--- src/rtl/bus_host_arbiter.sv ---
// Round-robin arbiter sharing one downstream bus host port among NrHosts requesters.
// Accepted host IDs are queued so in-order responses are routed back to their issuer.
module bus_host_arbiter #(
  parameter int unsigned NrHosts        = 2,
  parameter int unsigned DataWidth      = 32,
  parameter int unsigned AddressWidth   = 32,
  parameter int unsigned MaxOutstanding = 2
) (
  input  logic                                      clk_i,
  input  logic                                      rst_ni,
  input  logic [NrHosts-1:0]                        host_req_i,
  output logic [NrHosts-1:0]                        host_gnt_o,
  input  logic [NrHosts-1:0][AddressWidth-1:0]      host_addr_i,
  input  logic [NrHosts-1:0]                        host_we_i,
  input  logic [NrHosts-1:0][DataWidth/8-1:0]       host_be_i,
  input  logic [NrHosts-1:0][DataWidth-1:0]         host_wdata_i,
  output logic [NrHosts-1:0]                        host_rvalid_o,
  output logic [NrHosts-1:0][DataWidth-1:0]         host_rdata_o,
  output logic [NrHosts-1:0]                        host_err_o,
  output logic                                      bus_req_o,
  input  logic                                      bus_gnt_i,
  output logic [AddressWidth-1:0]                   bus_addr_o,
  output logic                                      bus_we_o,
  output logic [DataWidth/8-1:0]                    bus_be_o,
  output logic [DataWidth-1:0]                      bus_wdata_o,
  input  logic                                      bus_rvalid_i,
  input  logic [DataWidth-1:0]                      bus_rdata_i,
  input  logic                                      bus_err_i,
  output logic                                      unexpected_rsp_o
);

  localparam int unsigned IdW  = (NrHosts > 1) ? $clog2(NrHosts) : 1;
  localparam int unsigned PtrW = (MaxOutstanding > 1) ? $clog2(MaxOutstanding) : 1;
  localparam int unsigned CntW = $clog2(MaxOutstanding + 1);

  logic [IdW-1:0]                      r_rr;
  logic [MaxOutstanding-1:0][IdW-1:0]  r_fifo;
  logic [PtrW-1:0]                     r_wptr;
  logic [PtrW-1:0]                     r_rptr;
  logic [CntW-1:0]                     r_count;
  logic                                r_unexpected;

  logic                                w_found;
  logic [IdW-1:0]                      w_winner;
  int unsigned                         w_idx;
  logic                                w_pop;
  logic                                w_push;
  logic                                w_can_issue;
  logic [IdW-1:0]                      w_head;

  // First requester at or after the round-robin pointer, searching upward.
  always_comb begin
    w_found  = 1'b0;
    w_winner = '0;
    w_idx    = 0;
    for (int unsigned i = 0; i < NrHosts; i++) begin
      w_idx = (32'(r_rr) + i) % NrHosts;
      if (!w_found && host_req_i[w_idx]) begin
        w_found  = 1'b1;
        w_winner = IdW'(w_idx);
      end
    end
  end

  assign w_head      = r_fifo[r_rptr];
  assign w_pop       = bus_rvalid_i && (r_count != '0);
  // A response popping this cycle frees a slot for a same-cycle issue.
  assign w_can_issue = (r_count < CntW'(MaxOutstanding)) || w_pop;
  assign bus_req_o   = w_found && w_can_issue;
  assign w_push      = bus_req_o && bus_gnt_i;

  always_comb begin
    bus_addr_o  = '0;
    bus_we_o    = 1'b0;
    bus_be_o    = '0;
    bus_wdata_o = '0;
    if (w_found) begin
      bus_addr_o  = host_addr_i[w_winner];
      bus_we_o    = host_we_i[w_winner];
      bus_be_o    = host_be_i[w_winner];
      bus_wdata_o = host_wdata_i[w_winner];
    end
  end

  always_comb begin
    host_gnt_o    = '0;
    host_rvalid_o = '0;
    host_err_o    = '0;
    if (w_push) begin
      host_gnt_o[w_winner] = 1'b1;
    end
    if (w_pop) begin
      host_rvalid_o[w_head] = 1'b1;
      host_err_o[w_head]    = bus_err_i;
    end
  end

  assign host_rdata_o     = {NrHosts{bus_rdata_i}};
  assign unexpected_rsp_o = r_unexpected;

  always_ff @(posedge clk_i or negedge rst_ni) begin
    if (!rst_ni) begin
      r_rr         <= '0;
      r_fifo       <= '0;
      r_wptr       <= '0;
      r_rptr       <= '0;
      r_count      <= '0;
      r_unexpected <= 1'b0;
    end else begin
      if (w_push) begin
        r_fifo[r_wptr] <= w_winner;
        r_wptr         <= (r_wptr == PtrW'(MaxOutstanding - 1)) ? '0 : r_wptr + PtrW'(1);
        r_rr           <= (w_winner == IdW'(NrHosts - 1)) ? '0 : w_winner + IdW'(1);
      end
      if (w_pop) begin
        r_rptr <= (r_rptr == PtrW'(MaxOutstanding - 1)) ? '0 : r_rptr + PtrW'(1);
      end
      if (w_push && !w_pop) begin
        r_count <= r_count + CntW'(1);
      end else if (!w_push && w_pop) begin
        r_count <= r_count - CntW'(1);
      end
      if (bus_rvalid_i && (r_count == '0)) begin
        r_unexpected <= 1'b1;
      end
    end
  end

endmodule

--- config.mk ---
export PLATFORM = asap7
export DESIGN_NAME = bus_host_arbiter
export DESIGN_NICKNAME = d
export VERILOG_FILES = /design/src/rtl/bus_host_arbiter.sv
export SDC_FILE = /design/constraint.sdc
export NUM_CORES = 1
export LEC_CHECK = 0
export BUFFER_PORTS_ARGS = -buffer_cell BUFx2_ASAP7_75t_R
export CORE_UTILIZATION = 30
export CORNER = WC
export DETAILED_ROUTE_END_ITERATION = 10
export GPL_ROUTABILITY_DRIVEN = 0
export PLACE_DENSITY_LB_ADDON = 0.05
export SYNTH_ARGS = -nofsm -noshare
export SYNTH_HDL_FRONTEND = slang
export SYNTH_SLANG_ARGS = --single-unit
--- constraint.sdc ---
# times in ps, capacitances in fF
create_clock -name clk_i -period 670 [get_ports clk_i]
set_clock_uncertainty 20 [all_clocks]
set_input_delay 33.5 -clock clk_i [delete_from_list [all_inputs] [get_ports clk_i]]
set_output_delay 33.5 -clock clk_i [all_outputs]
set_load 5 [all_outputs]
--- asap7_excerpts/config.mk ---
# Some lines of asap7/config.mk
# The design's config.mk overrides what is set with ?=.
export DONT_USE_CELLS          = *x1p*_ASAP7* *xp*_ASAP7*
export DONT_USE_CELLS          += SDF* ICG*
export IO_PLACER_H             ?= M4
export IO_PLACER_V             ?= M5
export PLACE_DENSITY ?= 0.60
export MIN_ROUTING_LAYER       ?= M2
export MIN_CLK_ROUTING_LAYER   ?= M4
export MAX_ROUTING_LAYER       ?= M7
--- asap7_excerpts/tech.lef ---
# Some lines of asap7/lef/asap7_tech_1x_201209.lef
LAYER M1
  TYPE ROUTING ;
  DIRECTION VERTICAL ;
  PITCH 0.036 ;
  WIDTH 0.018 ;
END M1
LAYER M2
  TYPE ROUTING ;
  DIRECTION HORIZONTAL ;
  WIDTH 0.018 ;
  PITCH 0.045 0.036 ;
END M2
LAYER M3
  TYPE ROUTING ;
  DIRECTION VERTICAL ;
  PITCH 0.036 ;
  WIDTH 0.018 ;
END M3
LAYER M4
  TYPE ROUTING ;
  DIRECTION HORIZONTAL ;
  PITCH 0.048 ;
  WIDTH 0.024 ;
END M4
LAYER M5
  TYPE ROUTING ;
  DIRECTION VERTICAL ;
  PITCH 0.048 ;
  WIDTH 0.024 ;
END M5
LAYER M6
  TYPE ROUTING ;
  DIRECTION HORIZONTAL ;
  PITCH 0.064 ;
  WIDTH 0.032 ;
END M6
LAYER M7
  TYPE ROUTING ;
  DIRECTION VERTICAL ;
  PITCH 0.064 ;
  WIDTH 0.032 ;
  TYPE ROUTING ;
  DIRECTION VERTICAL ;
END M7
# Some lines of asap7/lef/asap7sc7p5t_28_R_1x_220121a.lef
SITE asap7sc7p5t
  CLASS CORE ;
  SIZE 0.054 BY 0.270 ;
END asap7sc7p5t
--- asap7_excerpts/setRC.tcl ---
# Some lines of asap7/setRC.tcl
# kohm/um and fF/um, for estimates until the routed wires are extracted.
set_layer_rc -layer M2 -resistance 4.62311E-02 -capacitance 1.84542E-01
set_layer_rc -layer M3 -resistance 3.63251E-02 -capacitance 1.53955E-01
set_layer_rc -layer M4 -resistance 2.03083E-02 -capacitance 1.89434E-01
set_layer_rc -layer M5 -resistance 1.93005E-02 -capacitance 1.71593E-01
set_layer_rc -layer M6 -resistance 1.18619E-02 -capacitance 1.76146E-01
set_layer_rc -layer M7 -resistance 1.25311E-02 -capacitance 1.47030E-01
set_wire_rc -signal -resistance 3.23151E-02 -capacitance 1.73323E-01
set_wire_rc -clock -resistance 5.13971E-02 -capacitance 1.44549E-01
--- asap7_excerpts/cells.lib ---
/* Excerpt of the cell library that the flow read, with its values unchanged. It holds, for a
   selection of cell families, the type with the most total area after synthesis of the first run.
   It also covers part of the worst setup path after layout of the first run. Delay tables are given
   for some arcs of that path, cut to the rows and columns near its slews and loads. Units and
   nominal conditions, the same in each file, are given once. Other cells, attributes and tables are
   omitted. */
/* asap7/lib/NLDM/asap7sc7p5t_AO_RVT_SS_nldm_211120.lib.gz */
library (asap7sc7p5t_AO_RVT_SS_nldm_211120) {
  delay_model : table_lookup;
  capacitive_load_unit (1,ff);
  leakage_power_unit : "1pW";
  time_unit : "1ps";
  voltage_unit : "1V";
  nom_temperature : 100;
  nom_voltage : 0.63;
  operating_conditions (PVT_0P63V_100C) {
    process : 1;
    temperature : 100;
    voltage : 0.63;
  }
  lu_table_template (delay_template_7x7_x1) {
    variable_1 : input_net_transition;
    variable_2 : total_output_net_capacitance;
  }
  cell (AO21x2_ASAP7_75t_R) {
    area : 0.10206;
    leakage_power () {
      value : 2239.41;
    }
    pin (Y) {
      direction : output;
      function : "(A1 * A2) + (B)";
      timing () {
        related_pin : "A1";
        timing_sense : positive_unate;
        timing_type : combinational;
        cell_rise (delay_template_7x7_x1) {
          index_1 ("20, 40, 80");
          index_2 ("23.04, 46.08, 92.16");
          values ( \
            "104.932, 178.773, 326.321", \
            "109.788, 183.658, 331.183", \
            "117.95, 191.811, 339.346" \
          );
        }
      }
    }
    pin (A1) {
      direction : input;
      capacitance : 0.514953;
    }
    pin (A2) {
      direction : input;
      capacitance : 0.529686;
    }
    pin (B) {
      direction : input;
      capacitance : 0.530288;
    }
  }
}
/* asap7/lib/NLDM/asap7sc7p5t_INVBUF_RVT_SS_nldm_220122.lib.gz */
library (asap7sc7p5t_INVBUF_RVT_SS_nldm_211120) {
  lu_table_template (delay_template_7x7_x1) {
    variable_1 : input_net_transition;
    variable_2 : total_output_net_capacitance;
  }
  cell (BUFx2_ASAP7_75t_R) {
    area : 0.0729;
    leakage_power () {
      value : 1885.9;
    }
    pin (Y) {
      direction : output;
      function : "A";
      timing () {
        related_pin : "A";
        timing_sense : positive_unate;
        timing_type : combinational;
        cell_rise (delay_template_7x7_x1) {
          index_1 ("10, 20");
          index_2 ("2.88, 5.76, 11.52");
          values ( \
            "31.6256, 41.1868, 59.9505", \
            "35.1704, 44.8399, 63.53" \
          );
        }
      }
    }
    pin (A) {
      direction : input;
      capacitance : 0.5065;
    }
  }
}
/* asap7/lib/NLDM/asap7sc7p5t_SEQ_RVT_SS_nldm_220123.lib */
library (asap7sc7p5t_SEQ_RVT_SS_nldm_220123) {
  lu_table_template (delay_template_7x7) {
    variable_1 : input_net_transition;
    variable_2 : total_output_net_capacitance;
  }
  cell (DFFASRHQNx1_ASAP7_75t_R) {
    area : 0.37908;
    pin (QN) {
      direction : output;
      function : "IQN";
      timing () {
        related_pin : "CLK";
        timing_sense : non_unate;
        timing_type : rising_edge;
        cell_rise (delay_template_7x7) {
          index_1 ("20, 40");
          index_2 ("1.44, 2.88");
          values ( \
            "89.1247, 102.605", \
            "96.0466, 109.524" \
          );
        }
      }
    }
    pin (CLK) {
      direction : input;
      capacitance : 0.433982;
    }
    pin (D) {
      direction : input;
      capacitance : 0.527811;
    }
    pin (RESETN) {
      direction : input;
      capacitance : 0.704025;
    }
    pin (SETN) {
      direction : input;
      capacitance : 1.02641;
    }
    ff (IQN,IQNN) {
      clear : "!SETN";
      clocked_on : "CLK";
      next_state : "!D";
      preset : "!RESETN";
    }
  }
}
/* asap7/lib/NLDM/asap7sc7p5t_SIMPLE_RVT_SS_nldm_211120.lib.gz */
library (asap7sc7p5t_SIMPLE_RVT_SS_nldm_211120) {
  lu_table_template (delay_template_7x7_x1) {
    variable_1 : input_net_transition;
    variable_2 : total_output_net_capacitance;
  }
  cell (AND3x1_ASAP7_75t_R) {
    area : 0.08748;
    leakage_power () {
      value : 1507.8;
    }
    pin (Y) {
      direction : output;
      function : "(A * B * C)";
      timing () {
        related_pin : "C";
        timing_sense : positive_unate;
        timing_type : combinational;
        cell_rise (delay_template_7x7_x1) {
          index_1 ("40, 80, 160");
          index_2 ("0.72, 1.44, 2.88");
          values ( \
            "41.2338, 47.1267, 57.3482", \
            "47.3412, 53.3992, 63.8947", \
            "56.6691, 63.0106, 73.7099" \
          );
        }
      }
    }
    pin (A) {
      direction : input;
      capacitance : 0.548668;
    }
    pin (B) {
      direction : input;
      capacitance : 0.511133;
    }
    pin (C) {
      direction : input;
      capacitance : 0.510343;
    }
  }
}
# After elaboration in Yosys (flattened, before gate mapping)

Index checks and enable logic that the tools add are counted.

Output and inout port bits: 141
Input bits: 177
Bits in registers: 8
Logic and storage cells: 78

Bitwise operators: 1
Reductions and logical operators: 17
Add/subtract/negate cells: 6
Mux-type cells: 37
Magnitude comparators: 10

Operator list:

| operator              | count |
|---|---|
| $mux W32              | 6 |
| $mux W1               | 19 |
| $lt A1 B2 Y1 const B  | 6 |
| $mux W4               | 3 |
| $logic_and A1 B1 Y1   | 10 |
| $mux W2               | 5 |
| $add A1 B1 Y1 const B | 4 |
| $reduce_bool A2 Y1    | 2 |
| $demux W1 S1          | 3 |
| $ge A1 B1 Y1 const B  | 3 |
| $logic_not A1 Y1      | 3 |
| $add A2 B1 Y2 const B | 1 |
| $and A2 B2 Y2         | 1 |
| $bwmux W2             | 1 |
| $logic_not A2 Y1      | 1 |
| $lt A2 B2 Y1 const B  | 1 |
| $sub A2 B1 Y2 const B | 1 |
| $logic_or A1 B1 Y1    | 1 |

# Logic depth before layout (Yosys ltp)

Gate-level depths: netlist of the first run.

Depth in word-level cells: 12
Mapped depth: 6
Gate-level depth less buffers: 4

# Least setup slack after synthesis of the first run

OpenSTA, ideal clock, no wires.

Path type: flip-flop to output port
From: register r_rr
To: output bus_wdata_o[10]
Buffers on the path: 2
Data arrival time: 294.9 ps
Required time: 616.5 ps
Setup slack: 321.6 ps
Stages on the path, launching flop included: 6
Cells stage by stage: DFFASRHQNx1 -> AO21x2 -> BUFx12f -> BUFx12f -> AND3x1 -> AO21x2

Longest elaborated chain between the ends: 9
Elaborated cells on any way between the ends: 14
Those cells by class: 1 x add/sub; 11 x mux; 2 x reduce/logical

Ends and longest elaborated chain:

| item                                        | RTL line | source |
|---|---|---|
| from (decl)                                 | 36       | `logic [IdW-1:0] r_rr;` |
| from (signal assigned)                      | 113      | `r_rr <= (w_winner == IdW'(NrHosts - 1)) ? '0 : w_winner + IdW'(1);` |
| $mux W1 (not written as such) (2 in a row)  | 58       | `if (!w_found && host_req_i[w_idx]) begin` |
| $mux W1                                     | 58       |  |
| $logic_not A1 Y1                            | 58       |  |
| $logic_and A1 B1 Y1                         | 58       |  |
| $mux W1                                     | 58       |  |
| $mux W32 (not written as such) (2 in a row) | 81       | `bus_wdata_o = host_wdata_i[w_winner];` |
| $mux W32 (*)                                | 77       | `if (w_found) begin` |
| to (decl)                                   | 25       | `output logic [DataWidth-1:0] bus_wdata_o,` |

Mark *: on every way between the ends. The rest lies on a longest branch, timed or not. The select of a mux whose other input is x is not followed.

# Final worst setup path of the first run

From: register r_rr
To: output bus_addr_o[3]

Longest elaborated chain between the ends: 9
Elaborated cells on any way between the ends: 14
Those cells by class: 1 x add/sub; 11 x mux; 2 x reduce/logical

Ends and longest elaborated chain:

| item                                        | RTL line | source |
|---|---|---|
| $mux W1 (not written as such) (2 in a row)  | 58       |  |
| $mux W1                                     | 58       |  |
| $logic_not A1 Y1                            | 58       |  |
| $logic_and A1 B1 Y1                         | 58       |  |
| $mux W1                                     | 58       |  |
| $mux W32 (not written as such) (2 in a row) | 78       | `bus_addr_o = host_addr_i[w_winner];` |
| $mux W32 (*)                                | 77       |  |
| to (decl)                                   | 22       | `output logic [AddressWidth-1:0] bus_addr_o,` |

Marks and branches as above.

# The excerpt's cells in the synthesized netlist of the first run

Cells by type:

| library cell     | count | area of all instances (µm²) |
|---|---|---|
| AO21x2           | 70    | 7.144 |
| AND3x1           | 73    | 6.386 |
| BUFx2            | 71    | 5.176 |
| DFFASRHQNx1      | 8     | 3.033 |
| other types (19) | 50    | 6.634 |
| total            | 272   | 28.373 |

# Worst setup path after layout of the first run, arc by arc

Loads are pin plus wire capacitance. Wire resistance can move a delay away from a plain table lookup.

Path type: flip-flop to output port
Launch clock arrival: 54.9 ps

Arc by arc:

| library cell | timing arc | edges      | input wire delay (ps) | slew at the input (ps) | load capacitance (fF) | arc delay (ps) |
|---|---|---|---|---|---|---|
| DFFASRHQNx1  | CLK->QN    | rise->rise | 0.0                   | 24.3                   | 2.80                  | 103.2 |
| AO21x2       | A1->Y      | rise->rise | 0.3                   | 61.5                   | 25.33                 | 118.9 |
| BUFx6f       | A->Y       | rise->rise | 5.4                   | 198.4                  | 21.96                 | 79.4 |
| AND3x1       | C->Y       | rise->rise | 6.8                   | 69.5                   | 0.63                  | 45.0 |
| AO21x2       | B->Y       | rise->rise | 0.0                   | 22.8                   | 0.61                  | 25.6 |
| BUFx2        | A->Y       | rise->rise | 0.0                   | 19.7                   | 5.51                  | 43.4 |

Data arrival time: 483.7 ps
Required time: 616.5 ps
Setup slack: 132.8 ps

==> results of run 1 <==
## synth_stat cells (2+ instances only)
master,number,area (µm²)
AND3x1_ASAP7_75t_R,73,6.386
BUFx2_ASAP7_75t_R,71,5.176
AO21x2_ASAP7_75t_R,70,7.144
BUFx12f_ASAP7_75t_R,8,2.100
BUFx6f_ASAP7_75t_R,8,1.166
DFFASRHQNx1_ASAP7_75t_R,8,3.033
INVx1_ASAP7_75t_R,4,0.1750
AND2x2_ASAP7_75t_R,3,0.2624
AO21x1_ASAP7_75t_R,3,0.2624
AOI21x1_ASAP7_75t_R,3,0.3499
NOR2x1_ASAP7_75t_R,3,0.2624
OA21x2_ASAP7_75t_R,3,0.3062
OAI21x1_ASAP7_75t_R,3,0.3499
OR2x2_ASAP7_75t_R,2,0.1750
XNOR2x2_ASAP7_75t_R,2,0.3208
## worst max-delay path by stage
stage               depth (start not counted)             start              end  slack, ps
floorplan                                   5  r_rr$_DFFE_PN0P_  bus_wdata_o[10]        322
global placement                            6     host_req_i[0]   bus_addr_o[16]        185
detailed placement                          6     host_req_i[0]   bus_addr_o[16]        180
CTS                                         5  r_rr$_DFFE_PN0P_   bus_addr_o[16]        131
global route                                5  r_rr$_DFFE_PN0P_   bus_addr_o[16]        108
finish                                      5  r_rr$_DFFE_PN0P_    bus_addr_o[3]        133
## cell families (layout without fill, tap and decap cells)
logic type,count (synthesis),after routing,share of synthesized area [%]
AOI/OAI and AO/OA,84,84,30.58
other,1,8,0.1542
DFF,8,8,10.69
and+or+nand+nor,84,84,26.31
buffers and inverters,92,236,30.58
xor gates and xnor gates,3,3,1.696
## timing repair
item                      4_1_cts  5_1_grt
hold buffers                    2        1
hold endpoints to repair        8        5
setup buffers                   0        0
## placed cells by master (no fill, tap or decap)
master and n:
AO21x2_ASAP7_75t_R 70, XOR2x2_ASAP7_75t_R 1, NOR2x2_ASAP7_75t_R 1, INVx1_ASAP7_75t_R 4, OAI21x1_ASAP7_75t_R 3, BUFx2_ASAP7_75t_R 228
OR3x1_ASAP7_75t_R 1, INVx2_ASAP7_75t_R 1, AOI21x1_ASAP7_75t_R 3, OR2x2_ASAP7_75t_R 2, BUFx3_ASAP7_75t_R 2, AO21x1_ASAP7_75t_R 3
AND2x2_ASAP7_75t_R 3, XNOR2x2_ASAP7_75t_R 2, OA22x2_ASAP7_75t_R 1, AO32x1_ASAP7_75t_R 1, NOR2x1_ASAP7_75t_R 3, BUFx6f_ASAP7_75t_R 1
AND3x1_ASAP7_75t_R 73, OA21x2_ASAP7_75t_R 3, NAND2x2_ASAP7_75t_R 1, DFFASRHQNx1_ASAP7_75t_R 8, TIEHIx1_ASAP7_75t_R 8
## cell type report
type	count	area (µm²)	area share, %
clock buffer	3	0.2187	0.5576
tie	8	0.3499	0.8922
sequential	8	3.033	7.732
tap	70	2.041	5.204
timing repair buffer	228	16.72	42.64
inverter	5	0.2333	0.5948
multi-input combinational	171	16.62	42.38
## metal layers
metal  track usage (%)  routed length (µm)  vias to the layer above
M1                   -                   -                     1178
M2               15.48                 315                     1345
M3               12.31                 327                      283
M4               4.586                 153                      197
M5               5.478                 143                       24
M6              0.6041                   7                        0
M7                   0                   0                        -
## state kept, by name, indices dropped and copies added (netlist names)
name,flops
r_rptr,1
r_rr,1
r_fifo,2
r_count,2
unexpected_rsp_o,1
r_wptr,1
## power breakdown
part | internal [mW] | switching (mW) | total, mW | leakage (nW)
clock | 0.00356 | 0.00384 | 0.00741 | 2.83
combinational | 0.0491 | 0.0551 | 0.105 | 452
sequential | 0.0184 | 0.00557 | 0.0240 | 20.6
## critical path, stage by stage (launching register included)
cell and delay [ps]:
DFFASRHQNx1_ASAP7_75t_R 103, AO21x2_ASAP7_75t_R 119, BUFx6f_ASAP7_75t_R 79, AND3x1_ASAP7_75t_R 45, AO21x2_ASAP7_75t_R 26, BUFx2_ASAP7_75t_R 43
==> out/qor_table.md, run 1 <==
| Quantity | This run | Unit |
| --- | --- | --- |
| Result of the run | finished clean | - |
| Total Die Area | 137.5 | µm² |
| Leak pwr | 475.4 | nW |
| Count of endpoints failing setup in the final report | 0 | - |
| Synth Warn # | 1 | - |
| Period minus WS final | 537.2 | ps |
| Post-synthesis sequential element count | 8 | - |
| Antenna diode instance count | 0 | - |
| Post-route DRC | 0 | - |
| Number of input and output port buffers inserted | 221 | - |
| Cell area after placement | 38.78 | µm² |
| Number of global-route vias before repair | 2931 | - |
| Hpwl dp | 799.1 | µm |
| Start-to-end type of the worst setup path | reg2out | - |
| Share of the clock period used by the worst path after layout | 80.19 | % |
| Worst-case clock buffer depth | 2 | - |
| Number of sinks driven by the clock tree | 8 | - |
| Worst slack, placed | 179.6 | ps |
| Post-synthesis async set-or-reset flop share | 100.0 | % |
| Total design power | 0.1361 | mW |
| Maximum net fanout on the critical path | 37 | - |
| Hold violation count in the final report | 0 | - |
| Worst IR Drop VDD | 0.8350 | mV |
| Number of gates given a new drive strength after cts | 0 | - |
| Routed Wire Length | 947 | µm |
| Starting density of the core | 31.06 | % |
| Overall track demand over capacity in global routing | 7.634 | % |
| Endpoint required time on the critical path | 617 | ps |
| TritonCTS clock tree | built | - |
| H-Tree Depth | 1 | - |
| Final cell count without fillers | 493 | - |
| Number of DRC markers after the initial detailed-route iteration | 77 | - |
| Kind of start point of the critical path | register | - |
| Total overflow reported by the global router | 0 | - |
| Share of layout cells above drive strength 1 | 74.70 | % |
| Post-Route Setup TNS | 0 | ps |
| Setup slack of the critical path after layout | 132.8 | ps |
| Sequential area share after synthesis | 10.69 | % |
| Final std cell area, no fill | 39.22 | µm² |
| Worst hold endpoint | r_count[1]$_DFFE_PN0P_ | - |
| Count of nets left with antenna violations after detail routing | 0 | - |
| Post-route core utilization | 42.94 | % |
| CTS Buf Count | 3 | - |
| Area of the core | 91.34 | µm² |
| Endpoint of the lowest-slack register-to-register path | r_fifo[1]$_DFFE_PN0P_ | - |
| F_max | 1.861 | GHz |
| Pre-Repair DR Iteration Count | 2 | - |
| Number of placed instances with taps included | 487 | - |
| Clock input transition at the sequential cells of the worst setup and hold paths | 24 | ps |
| Number of standard cells after synthesis | 272 | - |
| Number of maximum-capacitance violations | 0 | - |
| P per Cell Area | 3470 | nW/µm² |
| Number of vias per cell | 6.140 | - |
| Worst hold path startpoint | bus_rvalid_i | - |
| Worst max-slew margin expressed relative to the limit | 38.00 | % |
| Post-synthesis instance area | 28.37 | µm² |
| Area grow syn2layout | 38.23 | % |
| Transition time of the tightest slew-check pin | 198.4 | ps |
| Most instantiated flip-flop cell in the synthesis netlist | DFFASRHQNx1_ASAP7_75t_R | - |
| Number of rows created at floorplan | 35 | - |
| Worst Hold Class | in2reg | - |
| Skew-Pair Late Insertion Delay | 55 | ps |
| Cell at the root of the clock tree | BUFx2_ASAP7_75t_R | - |
| Mean Syn Cell Area | 0.1043 | µm² |
| Critical path data arrival time | 484 | ps |
| Chip width | 11.72 | µm |
| RSZ-0062 raised after global routing | false | - |
| Critical path capture point type | output pin | - |
| Nets | 602 | - |
| Boundary pin count | 318 | - |
| Cells on Worst Hold Path | 3 | - |
| Critical R2R Launch | r_rr$_DFFE_PN0P_ | - |
| Depth of the worst register-to-register path | 3 | - |
| Total via count after detailed routing | 3027 | - |
| Wire length of the first global-routing pass | 1382 | µm |
| Max-slew violation count | 0 | - |
| Overall die height | 11.72 | µm |
| Minimum setup slack among reg-to-reg paths | 313 | ps |
| Cell variety after synth | 23 | - |
| Fill cell count | 538 | - |
| Worst hold-check slack | 2.454 | ps |
| Wirelength per Cell | 1.921 | µm |
| Largest net degree at the start of global routing | 47 | - |
Note: power is estimated with default switching activity, not from simulation.
==> inputs of run 2 (changes only) <==
==> constraint.sdc (replaced) <==
# times in ps, capacitances in fF
create_clock -name clk_i -period 550 [get_ports clk_i]
set_clock_uncertainty 20 [all_clocks]
set_input_delay 27.5 -clock clk_i [delete_from_list [all_inputs] [get_ports clk_i]]
set_output_delay 27.5 -clock clk_i [all_outputs]
set_load 5 [all_outputs]
==> out/qor_table.md, run 2 (same netlist as run 1, synthesis figures left out) <==
| Quantity | This run | Unit |
| --- | --- | --- |
| Worst IR Drop VDD | 1.150 | mV |
| M4 Routed Length | 163 | µm |
| Antenna diode instance count | 0 | - |
| Number of rows created at floorplan | 35 | - |
| Number of input and output port buffers inserted | 221 | - |
| Leak pwr | 477.8 | nW |
| Number of global-route vias before repair | 2944 | - |
| Worst hold path startpoint | bus_gnt_i | - |
| Hpwl dp | 783.6 | µm |
| Number of gates given a new drive strength after cts | 0 | - |
| Most frequent cells in the layout | BUFx2_ASAP7_75t_R (229), AND3x1_ASAP7_75t_R (73), AO21x2_ASAP7_75t_R (70), DFFASRHQNx1_ASAP7_75t_R (8), TIEHIx1_ASAP7_75t_R (8) | - |
| Detail Route M3 WL | 341 | µm |
| Post-Route Setup TNS | 0 | ps |
| Share of layout cells above drive strength 1 | 74.82 | % |
| Share of the clock period used by the worst path after layout | 89.42 | % |
| F_max | 2.033 | GHz |
| Hold violation count in the final report | 0 | - |
| Overall track demand over capacity in global routing | 7.705 | % |
| Critical path data arrival time | 444 | ps |
| Period minus WS final | 491.8 | ps |
| Count of nets left with antenna violations after detail routing | 0 | - |
| Pre-Repair DR Iteration Count | 3 | - |
| Number of maximum-capacitance violations | 0 | - |
| Depth of the worst register-to-register path | 4 | - |
| Starting density of the core | 31.06 | % |
| Worst max-slew margin expressed relative to the limit | 38.87 | % |
| Wire length of the first global-routing pass | 1393 | µm |
| Endpoint required time on the critical path | 502 | ps |
| Endpoint of the lowest-slack register-to-register path | r_fifo[1]$_DFFE_PN0P_ | - |
| Worst-case clock buffer depth | 2 | - |
| Clock input transition at the sequential cells of the worst setup and hold paths | 23 | ps |
| Area of the core | 91.34 | µm² |
| Number of vias per cell | 6.234 | - |
| Start-to-end type of the worst setup path | reg2out | - |
| Boundary pin count | 318 | - |
| Number of sinks driven by the clock tree | 8 | - |
| CTS Buf Count | 3 | - |
| Cell area after placement | 38.87 | µm² |
| P per Cell Area | 4206 | nW/µm² |
| Total via count after detailed routing | 3086 | - |
| Wirelength per Cell | 1.911 | µm |
| Overall die height | 11.72 | µm |
| Worst slack, placed | 119.6 | ps |
| H-Tree Depth | 1 | - |
| Worst hold endpoint | r_count[1]$_DFFE_PN0P_ | - |
| Fill cell count | 546 | - |
| TritonCTS clock tree | built | - |
| Kind of start point of the critical path | register | - |
| Result of the run | finished clean | - |
| Cells on Worst Hold Path | 4 | - |
| Total area of sequential cells | 3.033 | µm² |
| Total design power | 0.1656 | mW |
| Number of DRC markers after the initial detailed-route iteration | 60 | - |
| Critical path capture point type | output pin | - |
| Nets | 604 | - |
| Transition time of the tightest slew-check pin | 195.6 | ps |
| Max-slew violation count | 0 | - |
| Area taken by multi-input logic gates | 16.62 | µm² |
| Setup slack of the critical path after layout | 58.19 | ps |
| Biggest registers after layout | r_count x2, r_fifo x2 | - |
| Critical R2R Launch | r_count[1]$_DFFE_PN0P_ | - |
| Maximum net fanout on the critical path | 17 | - |
| Chip width | 11.72 | µm |
| Cell at the root of the clock tree | BUFx2_ASAP7_75t_R | - |
| Worst Hold Class | in2reg | - |
| Routed Wire Length | 946 | µm |
| Total Die Area | 137.5 | µm² |
| Final std cell area, no fill | 39.38 | µm² |
| Sum of routed wire segments on M2 | 305 | µm |
| Minimum setup slack among reg-to-reg paths | 228 | ps |
| Post-route DRC | 0 | - |
| Largest net degree at the start of global routing | 53 | - |
| Skew-Pair Late Insertion Delay | 54 | ps |
| RSZ-0062 raised after global routing | false | - |
| Total overflow reported by the global router | 0 | - |
| Count of endpoints failing setup in the final report | 0 | - |
| Area grow syn2layout | 38.80 | % |
| Most common cell after layout, fill and taps aside | BUFx2_ASAP7_75t_R | - |
[run 2: changes by cell type in the layout (fill, tap and decap cells not counted), sizes merged]
cell and delta:
BUF +2
[run 2: worst max path at each step]
stage | from | end | slack (ps) | cells past startpoint
after CTS | r_rr$_DFFE_PN0P_ | bus_addr_o[9] | 57 | 5
after floorplan | r_rr$_DFFE_PN0P_ | bus_wdata_o[10] | 208 | 5
final | r_rr$_DFFE_PN0P_ | bus_addr_o[9] | 58 | 5
after global placement | r_rr$_DFFE_PN0P_ | bus_addr_o[6] | 122 | 5
after detailed placement | r_rr$_DFFE_PN0P_ | bus_addr_o[9] | 120 | 5
after global routing | r_rr$_DFFE_PN0P_ | bus_addr_o[6] | 41 | 5
[run 2: area by class of cell]
type	count	area share, %
Timing Repair Buffer	230	42.87
Tie cell	8	0.8886
Multi-Input combinational cell	171	42.21
Tap cell	70	5.183
Sequential cell	8	7.701
Inverter	5	0.5924
Clock buffer	3	0.5553
[run 2: per-stage QoR]
step	utilization (%)	cells	hold WS (ps)
after detailed placement	42.55	488	12.46
final	43.11	495	11.27
after floorplan	-	279	-20.75
after CTS	43.11	495	11.20
after global routing	43.11	495	11.67
after global placement	42.55	488	12.52
[run 2: per-layer routing]
metal	part of all wire, %	GRT usage [%]	vias up
M5	13	4.900	24
M3	36	12.26	284
M1	-	-	1182
M6	0.74	0.6041	0
M4	17	5.203	191
M7	0	0	-
M2	32	15.84	1405
[run 2: critical path, cell delays in order (launching register included)]
cell and delay, ps:
DFFASRHQNx1_ASAP7_75t_R 108, AO21x2_ASAP7_75t_R 83, BUFx2_ASAP7_75t_R 75, AND3x1_ASAP7_75t_R 40
AO21x2_ASAP7_75t_R 37, BUFx2_ASAP7_75t_R 42
[run 2: timing repair]
action | in CTS | in global routing
setup buffers | 0 | 0
setup endpoints to repair | 0 | 0
hold buffers | 4 | 0
endpoints found under the hold margin | 9 | 0
[run 2: power by group]
part           leakage (nW)  total, mW  internal (mW)  switching (mW)
registers              20.6     0.0292         0.0224         0.00673
clock network          2.83    0.00849        0.00432         0.00416
logic                   454      0.128         0.0601          0.0674
==> inputs of run 3 (changes only) <==
--- a/config.mk
+++ b/config.mk
@@ -6,7 +6,10 @@
 export NUM_CORES = 1
 export LEC_CHECK = 0
 export BUFFER_PORTS_ARGS = -buffer_cell BUFx2_ASAP7_75t_R
-export CORE_UTILIZATION = 30
+export CELL_PAD_IN_SITES_DETAIL_PLACEMENT = 1
+export CELL_PAD_IN_SITES_GLOBAL_PLACEMENT = 1
+export CORE_ASPECT_RATIO = 0.7
+export CORE_UTILIZATION = 20
 export CORNER = WC
 export DETAILED_ROUTE_END_ITERATION = 10
 export GPL_ROUTABILITY_DRIVEN = 0
==> out/qor_table.md, run 3 (same netlist as run 1, synthesis figures left out) <==
| Quantity | This run | Unit |
| --- | --- | --- |
| Result of the run | finished clean | - |
| Starting density of the core | 20.55 | % |
| Kind of start point of the critical path | register | - |
| Critical R2R Launch | r_rr$_DFFE_PN0P_ | - |
| Antenna diode instance count | 0 | - |
| Number of rows created at floorplan | 36 | - |
| Count of endpoints failing setup in the final report | 0 | - |
| Worst IR Drop VDD | 0.8767 | mV |
| Area of the core | 138.0 | µm² |
| Total Die Area | 194.3 | µm² |
| Number of gates given a new drive strength after cts | 0 | - |
| CTS Buf Count | 3 | - |
| F_max | 2.011 | GHz |
| Clock input transition at the sequential cells of the worst setup and hold paths | 20 | ps |
| Post-route DRC | 0 | - |
| Leak pwr | 481.2 | nW |
| Worst Hold Class | in2reg | - |
| Number of sinks driven by the clock tree | 8 | - |
| Biggest registers after layout | r_count x2, r_fifo x2 | - |
| Worst hold-check slack | 1.815 | ps |
| Post-CTS Setup Bufs | 0 | - |
| Final std cell area, no fill | 39.61 | µm² |
| Total design power | 0.1714 | mW |
| Peak per-stage delay on the critical path | 108 | ps |
| Total overflow reported by the global router | 0 | - |
| Total via count after detailed routing | 3088 | - |
| Number of vias per cell | 6.201 | - |
| Worst path cell trace | AO21x2 -> BUFx5 -> AND3x1 -> AO21x2 -> BUFx2 | - |
| Share of layout cells above drive strength 1 | 74.88 | % |
| Pre-Repair DR Iteration Count | 4 | - |
| Share of the clock period used by the worst path after layout | 90.43 | % |
| Critical path data arrival time | 450 | ps |
| Beginning of the critical path | r_rr$_DFFE_PN0P_ | - |
| Overall track demand over capacity in global routing | 6.511 | % |
| Max-slew violation count | 0 | - |
| Cell area after placement | 39.02 | µm² |
| Count of nets left with antenna violations after detail routing | 0 | - |
| Routed Wire Length | 1118 | µm |
| RSZ-0062 raised after global routing | false | - |
| Start-to-end type of the worst setup path | reg2out | - |
| Wire length of the first global-routing pass | 1609 | µm |
| Period minus WS final | 497.4 | ps |
| Most common cell after layout, fill and taps aside | BUFx2_ASAP7_75t_R | - |
| Wirelength per Cell | 2.245 | µm |
| Chip width | 16.24 | µm |
| Slowest cell on the critical path | DFFASRHQNx1_ASAP7_75t_R | - |
| Worst-case clock buffer depth | 2 | - |
| Number of global-route vias before repair | 3017 | - |
| Endpoint required time on the critical path | 502 | ps |
| Number of maximum-capacitance violations | 0 | - |
| P per Cell Area | 4328 | nW/µm² |
| Most used cell, CP | AO21x2_ASAP7_75t_R | - |
| Maximum net fanout on the critical path | 55 | - |
| Number of input and output port buffers inserted | 221 | - |
| M4 Routed Length | 222 | µm |
| Sum of routed wire segments on M2 | 425 | µm |
| Final cell count without fillers | 498 | - |
| Transition time of the tightest slew-check pin | 215.4 | ps |
| Hold violation count in the final report | 0 | - |
| Hpwl dp | 920.2 | µm |
| Detail Route M3 WL | 352 | µm |
| Most frequent cells in the layout | BUFx2_ASAP7_75t_R (228), AND3x1_ASAP7_75t_R (73), AO21x2_ASAP7_75t_R (70), DFFASRHQNx1_ASAP7_75t_R (8), TIEHIx1_ASAP7_75t_R (8) | - |
| Nets | 605 | - |
| Boundary pin count | 318 | - |
| Worst max-slew margin expressed relative to the limit | 32.69 | % |
| Overall die height | 11.97 | µm |
| Post-Route Setup TNS | 0 | ps |
| Number of hold buffers added after CTS | 4 | - |
| Critical path capture point type | output pin | - |
| Number of DRC markers after the initial detailed-route iteration | 114 | - |
| Largest net degree at the start of global routing | 56 | - |
| H-Tree Depth | 1 | - |
| Worst hold path startpoint | bus_gnt_i | - |
| Number of placed instances with taps included | 491 | - |
| TritonCTS clock tree | built | - |
| Area grow syn2layout | 39.62 | % |
| Cell at the root of the clock tree | BUFx4_ASAP7_75t_R | - |
| Skew-Pair Late Insertion Delay | 66 | ps |
==> run 3: cell count changes in the layout (fill, tap and decap cells not counted) <==
| cell | change |
|---|---|
| BUFx3_ASAP7_75t_R | -2 |
| BUFx4_ASAP7_75t_R | +3 |
| BUFx5_ASAP7_75t_R | +1 |
| BUFx2_ASAP7_75t_R | -1 |
==> run 3: critical path, delay by kind of cell (launching register included) <==
family | cells | cell delay, ps
AOI/OAI and AO/OA | 2 | 90
DFF | 1 | 108
and+or+nand+nor | 1 | 51
buffers and inverters | 2 | 101
==> run 3: stage by stage <==
stage	setup slack, ps	util, %
2_1_floorplan	207.6	-
3_3_place_gp	140.7	28.26
3_5_place_dp	139.2	28.26
4_1_cts	65.22	28.70
5_1_grt	48.69	28.70
6_report	52.64	28.70
==> run 3: per-layer routing <==
metal,vias to the layer above,GRT usage [%],part of all wire (%)
M6,0,0.2237,0.27
M1,1184,-,-
M2,1450,13.92,38
M4,153,6.110,20
M7,-,0,0
M3,278,9.324,31
M5,23,3.192,10
==> run 3: final cells by class <==
type	instances	area, µm²
Fill cell	877	98.43
Inverter	5	0.2333
Timing Repair Buffer	231	16.97
Tie cell	8	0.3499
Sequential cell	8	3.033
Clock buffer	3	0.3062
Multi-Input combinational cell	171	16.62
Tap cell	72	2.100
==> run 3: power breakdown <==
group          switching [mW]  internal (mW)  leakage (nW)  total [mW]
Clock                 0.00480        0.00763          4.95      0.0124
Combinational          0.0685         0.0603           456       0.129
Sequential            0.00725         0.0225          20.6      0.0297
==> run 3: final timing paths <==
check / end / depth (start not counted) / slack (ps)
setup / recovery: bus_wdata_o[12] / 5 / 53
hold / removal: r_count[1]$_DFFE_PN0P_ / 4 / 2
setup reg to reg: r_fifo[1]$_DFFE_PN0P_ / 4 / 204
hold reg to reg: r_fifo[1]$_DFFE_PN0P_ / 1 / 70
max in group asynchronous: unexpected_rsp_o$_DFFE_PN0P_ / 4 / 482
min in group asynchronous: r_wptr$_DFFE_PN0P_ / 4 / 9
